**config.mk**
```make
export PLATFORM = asap7
export DESIGN_NAME = config_loader
export DESIGN_NICKNAME = d
export VERILOG_FILES = /design/src/rtl/novacore_cfg_pkg.sv /design/src/rtl/cfg_frame_assembler.sv /design/src/rtl/config_loader.sv
export SDC_FILE = /design/constraint.sdc
export NUM_CORES = 1
export LEC_CHECK = 0
export ABC_CLOCK_PERIOD_IN_PS = 326
export BUFFER_PORTS_ARGS = -buffer_cell BUFx3_ASAP7_75t_R
export CORE_AREA = 1 1 16 27.3
export CORNER = BC
export DETAILED_ROUTE_END_ITERATION = 8
export DIE_AREA = 0 0 17 28.3
export PLACE_DENSITY = 0.5
export SYNTH_ARGS = -nofsm -noshare
export SYNTH_HDL_FRONTEND = slang
export SYNTH_HIERARCHICAL = 1
export SYNTH_MINIMUM_KEEP_SIZE = 0
export SYNTH_SLANG_ARGS = --single-unit
```
**constraint.sdc**
```tcl
# times in ps, capacitances in fF
create_clock -name clk -period 326 [get_ports clk]
set_input_delay 65.2 -clock clk [delete_from_list [all_inputs] [get_ports clk]]
set_output_delay 65.2 -clock clk [all_outputs]
set_load 2 [all_outputs]
```
**src/rtl/novacore_cfg_pkg.sv**
```systemverilog
// Purpose: shared loader constants (bus/uid default widths, frame byte counts) and FSM encoding.
// Latency: n/a, declarations only.
// Backpressure: n/a.
package novacore_cfg_pkg;

  localparam int DEF_BUS_W   = 82;
  localparam int DEF_UID_W   = 9;
  localparam int HDR_BYTES   = 2;
  localparam int PAY_BYTES   = 11;
  localparam int FRAME_BYTES = HDR_BYTES + PAY_BYTES;

  typedef enum logic [2:0] {
    ST_IDLE,
    ST_HDR,
    ST_PAYLOAD,
    ST_SETUP,
    ST_CLK_HI,
    ST_CLK_LO
  } cfg_state_t;

endpackage

```
**src/rtl/cfg_frame_assembler.sv**
```systemverilog
// Purpose: assembles one frame (2 header bytes + 11 payload bytes, MSB first) into uid and config word.
// Latency: o_word/o_pay_last are combinational with the last payload byte; o_uid is registered.
// Backpressure: none internally; only shifts when i_xfer (valid && ready) is high.
//
// Ports: clk/rst clock and async reset; i_clr holds the byte counter at frame start;
//   i_xfer/i_byte accepted byte; o_hdr_last/o_pay_last flag the last header/payload byte
//   in the transfer cycle; o_uid header target id; o_word config word including the current byte.
module cfg_frame_assembler
  import novacore_cfg_pkg::*;
#(
  parameter int BUS_W = DEF_BUS_W,
  parameter int UID_W = DEF_UID_W
) (
  input  logic             clk,
  input  logic             rst,
  input  logic             i_clr,
  input  logic             i_xfer,
  input  logic [7:0]       i_byte,
  output logic             o_hdr_last,
  output logic             o_pay_last,
  output logic [UID_W-1:0] o_uid,
  output logic [BUS_W-1:0] o_word
);

  localparam int CNT_W = $clog2(FRAME_BYTES);

  logic [CNT_W-1:0] r_cnt;
  logic [UID_W-1:0] r_uid;
  logic [BUS_W-1:0] r_shift;
  logic             w_in_hdr;

  assign w_in_hdr   = (r_cnt < CNT_W'(HDR_BYTES));
  assign o_hdr_last = i_xfer && (r_cnt == CNT_W'(HDR_BYTES - 1));
  assign o_pay_last = i_xfer && (r_cnt == CNT_W'(FRAME_BYTES - 1));
  assign o_uid      = r_uid;

  // Only the low BUS_W bits of the 88-bit payload are ever observable, so the
  // upper payload bits are simply shifted out. Exposing the word including the
  // byte in flight lets the loader capture it on the same edge it enters SETUP.
  assign o_word = BUS_W'({r_shift, i_byte});

  always_ff @(posedge clk or posedge rst) begin
    if (rst) begin
      r_cnt   <= '0;
      r_uid   <= '0;
      r_shift <= '0;
    end else if (i_clr) begin
      r_cnt <= '0;
    end else if (i_xfer) begin
      r_cnt <= o_pay_last ? '0 : r_cnt + CNT_W'(1);
      if (w_in_hdr) begin
        // Two header bytes fully replace the id (UID_W <= 16), unused upper bits fall off.
        r_uid <= UID_W'({r_uid, i_byte});
      end else begin
        r_shift <= o_word;
      end
    end
  end

endmodule

```
**src/rtl/config_loader.sv**
```systemverilog
// Purpose: streams configuration frames from a byte interface into the fabric and strobes each via c_clk.
// Latency: last payload byte accepted in cycle N -> c_clk rises in cycle N+2, held CCLK_HALF cycles.
// Backpressure: in_ready high only while collecting header/payload; in_valid low stalls indefinitely.
//
// Ports: clk/rst clock and async active-high reset; start begins a load; in_data/in_valid/in_ready
//   byte stream; mode 1 while configuring; c_bus/c_uid/c_clk fabric config word, target and strobe;
//   busy load active; done pulse after the final strobe; err sticky out-of-range uid flag.
module config_loader
  import novacore_cfg_pkg::*;
#(
  parameter int BUS_W      = DEF_BUS_W,
  parameter int UID_W      = DEF_UID_W,
  parameter int NUM_FRAMES = 100,
  parameter int CCLK_HALF  = 2
) (
  input  logic             clk,
  input  logic             rst,
  input  logic             start,
  input  logic [7:0]       in_data,
  input  logic             in_valid,
  output logic             in_ready,
  output logic             mode,
  output logic [BUS_W-1:0] c_bus,
  output logic [UID_W-1:0] c_uid,
  output logic             c_clk,
  output logic             busy,
  output logic             done,
  output logic             err
);

  localparam int FCNT_W = $clog2(NUM_FRAMES + 1);
  localparam int HALF_W = $clog2(CCLK_HALF + 1);

  cfg_state_t        r_state;
  cfg_state_t        w_next;
  logic [FCNT_W-1:0] r_frames;
  logic [HALF_W-1:0] r_half;
  logic              r_mode;
  logic              r_cclk;
  logic              r_done;
  logic              r_err;
  logic [BUS_W-1:0]  r_bus;
  logic [UID_W-1:0]  r_uid;

  logic              w_in_ready;
  logic              w_xfer;
  logic              w_hdr_last;
  logic              w_pay_last;
  logic [UID_W-1:0]  w_asm_uid;
  logic [BUS_W-1:0]  w_asm_word;
  logic              w_uid_bad;
  logic              w_half_end;
  logic              w_last_frame;
  logic              w_start_acc;
  logic              w_load;
  logic              w_err_set;
  logic              w_frame_end;

  assign w_in_ready   = (r_state == ST_HDR) || (r_state == ST_PAYLOAD);
  assign w_xfer       = in_valid && w_in_ready;
  assign w_uid_bad    = (32'(w_asm_uid) >= 32'(NUM_FRAMES));
  assign w_half_end   = (r_half == HALF_W'(CCLK_HALF - 1));
  assign w_last_frame = (r_frames == FCNT_W'(NUM_FRAMES - 1));
  assign w_start_acc  = (r_state == ST_IDLE) && start;

  cfg_frame_assembler #(
    .BUS_W (BUS_W),
    .UID_W (UID_W)
  ) u_asm (
    .clk        (clk),
    .rst        (rst),
    .i_clr      (r_state == ST_IDLE),
    .i_xfer     (w_xfer),
    .i_byte     (in_data),
    .o_hdr_last (w_hdr_last),
    .o_pay_last (w_pay_last),
    .o_uid      (w_asm_uid),
    .o_word     (w_asm_word)
  );

  always_comb begin
    w_next      = r_state;
    w_load      = 1'b0;
    w_err_set   = 1'b0;
    w_frame_end = 1'b0;
    case (r_state)
      ST_IDLE:    if (start) w_next = ST_HDR;
      ST_HDR:     if (w_hdr_last) w_next = ST_PAYLOAD;
      ST_PAYLOAD: begin
        if (w_pay_last) begin
          if (w_uid_bad) begin
            // Out-of-range target: drop the frame without touching the fabric.
            w_err_set = 1'b1;
            w_next    = ST_HDR;
          end else begin
            w_load = 1'b1;
            w_next = ST_SETUP;
          end
        end
      end
      ST_SETUP:   w_next = ST_CLK_HI;
      ST_CLK_HI:  if (w_half_end) w_next = ST_CLK_LO;
      ST_CLK_LO: begin
        if (w_half_end) begin
          w_frame_end = 1'b1;
          w_next      = w_last_frame ? ST_IDLE : ST_HDR;
        end
      end
      default:    w_next = ST_IDLE;
    endcase
  end

  always_ff @(posedge clk or posedge rst) begin
    if (rst) begin
      r_state  <= ST_IDLE;
      r_frames <= '0;
      r_half   <= '0;
      r_mode   <= 1'b0;
      r_cclk   <= 1'b0;
      r_done   <= 1'b0;
      r_err    <= 1'b0;
      r_bus    <= '0;
      r_uid    <= '0;
    end else begin
      r_state <= w_next;
      // Registered from the next state so the strobe is glitch-free and lines up with CLK_HI.
      r_cclk  <= (w_next == ST_CLK_HI);
      r_done  <= w_frame_end && w_last_frame;

      if (w_start_acc) begin
        r_mode   <= 1'b1;
        r_frames <= '0;
        r_err    <= 1'b0;
      end

      if (w_err_set) r_err <= 1'b1;

      if (w_load) begin
        r_bus <= w_asm_word;
        r_uid <= w_asm_uid;
      end

      if (((r_state == ST_CLK_HI) || (r_state == ST_CLK_LO)) && !w_half_end) begin
        r_half <= r_half + HALF_W'(1);
      end else begin
        r_half <= '0;
      end

      if (w_frame_end) begin
        r_frames <= r_frames + FCNT_W'(1);
        if (w_last_frame) r_mode <= 1'b0;
      end
    end
  end

  assign in_ready = w_in_ready;
  assign busy     = (r_state != ST_IDLE);
  assign mode     = r_mode;
  assign c_bus    = r_bus;
  assign c_uid    = r_uid;
  assign c_clk    = r_cclk;
  assign done     = r_done;
  assign err      = r_err;

endmodule

```
==> results.md <==
- Status: finished, final reports clean
- Clk buf depth: 2
- Gr ovfl total: 0
- Data arrival, critical path: 363 ps
- Post-CTS sizing: 0
- Most common cell after layout, fill and taps aside: INVx1
- TritonRoute pass-1 iters: 4
- First-pass GRT wire length: 4150 µm
- Die height: 28.3 µm
- Fin util: 40.3%
- Post-synthesis cell area: 130 µm²
- Area growth from synthesis to layout: 21.0%
- Post-Route Skew: 7.72 ps
- Fin crit share: 94.4%
- Fmax: 3.25 GHz
- Final hold violations: 0
- Cells after Synth: 887
- Post-route minimum period: 308 ps
- Clock Latency Late Sink: 64 ps
- Total power draw: 2910 µW
- Synth Area per Inst: 0.147 µm²
- Final Cell Area: 158 µm²
- CP max-delay cell: DFFASRHQNx1
- Setup crit end kind: flip-flop
- Critical Path RT: 381 ps
- Vias: 8,257
- Worst hold path type: input pin to async pin
- Worst-margin pin slew: 136 ps
- CTS Hold Bufs: 0
- Static leakage: 0.0825 µW
- Worst-path clk slew: 11 ps
- Core area: 392 µm²
- Ports: 109
- Setup TNS: 0 ps
- WS Path Type: flip-flop to flip-flop
- Rows: 97
- Clk sinks: 194
- Dpl hpwl: 1910 µm
- Fillcell total: 2,072
- 1st-iter DRT viols: 136
- Die area: 481 µm²
- Max-slew violations: 0
- Post-CTS Repair Setup Buffers: 0
- Final GP Congestion: 0.540
- Peak supply drop: 0.00553 V
- Largest net degree at the start of global routing: 90
- Max-cap violations: 0
- Async SR Flop Fraction: 100%
- Startpoint types: flip-flop
- Vias per cell: 6.01
- Layout cell share with drive strength beyond 1: 31.5%
- Vias in the first global route: 7,640
- Worst path cell trace: BUFx3, AND2x2, OA21x2, AND2x2, AND5x1, INVx1, OR4x2, BUFx24, OR3x1, OA21x2
- Placed Area: 151 µm²
- CTS tree: done
- Top FF cell, synth: DFFASRHQNx1
- Final WL: 2670 µm
- IO Port Bufs: 108
- Antenna viol nets, final: 0
- PwrDens: 18,500 mW/mm²
- Yosys top cell by area: DFFASRHQNx1
- Synthesis-stage register bit count: 194
- Worst Path Max Fanout: 89
- Number of unique standard cell types used by synthesis: 35
- Unrepaired setup endpoints after global routing: no
- GRT Total Usage: 6.93%
- Yosys top cell area share: 56.4%
- Max_slew headroom: 57.6%
- Slowest Stage Delay on Critical Path: 48 ps
- Final setup fails: 0
- CTS Root Cell: BUFx8
- Die width: 17 µm
- Most frequent cells in the layout: 199 x INVx1, 194 x DFFASRHQNx1, 194 x TIEHIx1
- Ant diodes: 0
- Synth warn: 33
- # DRC: 0
- Register area share after synthesis: 56.4%
- Nets: 1,180
- Routed WL per cell: 1.94 µm
- Initial Utilization: 33.3%
- TritonCTS buffer count: 17
- H-tree Lvls: 4
- Synth area leaders: DFFASRHQNx1 56%, OA21x2 14%, INVx1 6.7%, OR3x1 6.4%, NAND2x1 4.6%
==> routing by layer <==
metal | up-vias | GRT usage (%) | wire length [µm]
M7 | - | 0 | 0
M6 | 0 | 0 | 0
M5 | 0 | 1.56 | 56
M4 | 63 | 2.41 | 156
M3 | 296 | 15.1 | 1460
M2 | 4760 | 14.7 | 998
M1 | 3138 | - | -
==> worst max-delay path, delay by kind of cell (launching register included) <==
| family | cells | cell delay (ps) |
|---|---|---|
| flops | 1 | 48 |
| buf+inv | 3 | 58 |
| simple gates | 5 | 144 |
| compound gates | 2 | 30 |
==> registers in the layout (all words and copies together), names as in the netlist <==
| register | count |
|---|---|
| c_clk | 1 |
| c_uid | 9 |
| err | 1 |
| r_half | 2 |
| mode | 1 |
| r_frames | 7 |
| r_state | 3 |
| c_bus | 82 |
| u_asm/r_cnt | 4 |
| u_asm/r_shift | 74 |
| u_asm/o_uid | 9 |
| done | 1 |
==> cells in the mapped netlist (2+ instances only) <==
| cell | n |
|---|---|
| OR4x1 | 7 |
| AO32x1 | 3 |
| AND4x1 | 3 |
| AND2x2 | 11 |
| AO21x1 | 17 |
| AO221x1 | 2 |
| NOR2x1 | 6 |
| BUFx3 | 11 |
| AND3x1 | 9 |
| AND5x1 | 3 |
| NAND2x1 | 69 |
| BUFx12f | 4 |
| BUFx6f | 13 |
| OAI21x1 | 5 |
| BUFx2 | 32 |
| OR3x1 | 96 |
| DFFASRHQNx1 | 194 |
| TIEHIx1 | 2 |
| OR2x2 | 11 |
| OA21x2 | 173 |
| AO22x1 | 2 |
| INVx1 | 201 |
==> power by group <==
group / switching [µW] / total (µW) / internal, µW
logic: 429 / 803 / 374
clock network: 378 / 959 / 581
registers: 150 / 1150 / 1000
total: 957 / 2910 / 1960
==> layout make-up <==
cell class | count | area, µm² | area share [%]
tap | 194 | 5.66 | 3.58
clock buffer | 23 | 6.47 | 4.10
tie | 194 | 8.49 | 5.38
timing repair buffer | 131 | 12.4 | 7.85
multi-input combinational | 428 | 41.6 | 26.3
sequential | 194 | 73.5 | 46.6
clock inverter | 9 | 0.787 | 0.499
inverter | 202 | 8.89 | 5.64
==> logic make-up after synthesis <==
family / synth area share (%)
buffers and inverters: 11.7
and+or+nand+nor: 15.2
xor gates and xnor gates: 0.246
DFF: 56.4
other: 0.0671
AOI/OAI and AO/OA: 16.4
==> through the flow <==
step	setup WS, ps	hold WS [ps]	cells
2_1_floorplan	43.7	38.9	1079
3_3_place_gp	23.6	40.4	1343
3_5_place_dp	20.5	40.0	1343
4_1_cts	16.9	13.1	1375
5_1_grt	7.27	10.8	1375
6_report	18.2	13.8	1375
==> path summary, 6_finish.rpt <==
path                                 startpoint                            end  slack (ps)  depth (start not counted)
max in group asynchronous                   rst          c_bus[31]$_DFFE_PP0P_         218                          3
setup reg to reg           r_state[1]$_DFF_PP0_          c_bus[54]$_DFFE_PP0P_          18                         10
setup / recovery           r_state[1]$_DFF_PP0_          c_bus[54]$_DFFE_PP0P_          18                         10
hold reg to reg            c_uid[7]$_DFFE_PP0P_           c_uid[7]$_DFFE_PP0P_          41                          1
min in group clk                     in_data[7]     u_asm/o_uid[7]$_DFFE_PP0P_          19                          2
hold / removal                              rst  u_asm/r_shift[66]$_DFFE_PP0P_          14                          2
Power figures use the tool's default switching activity.
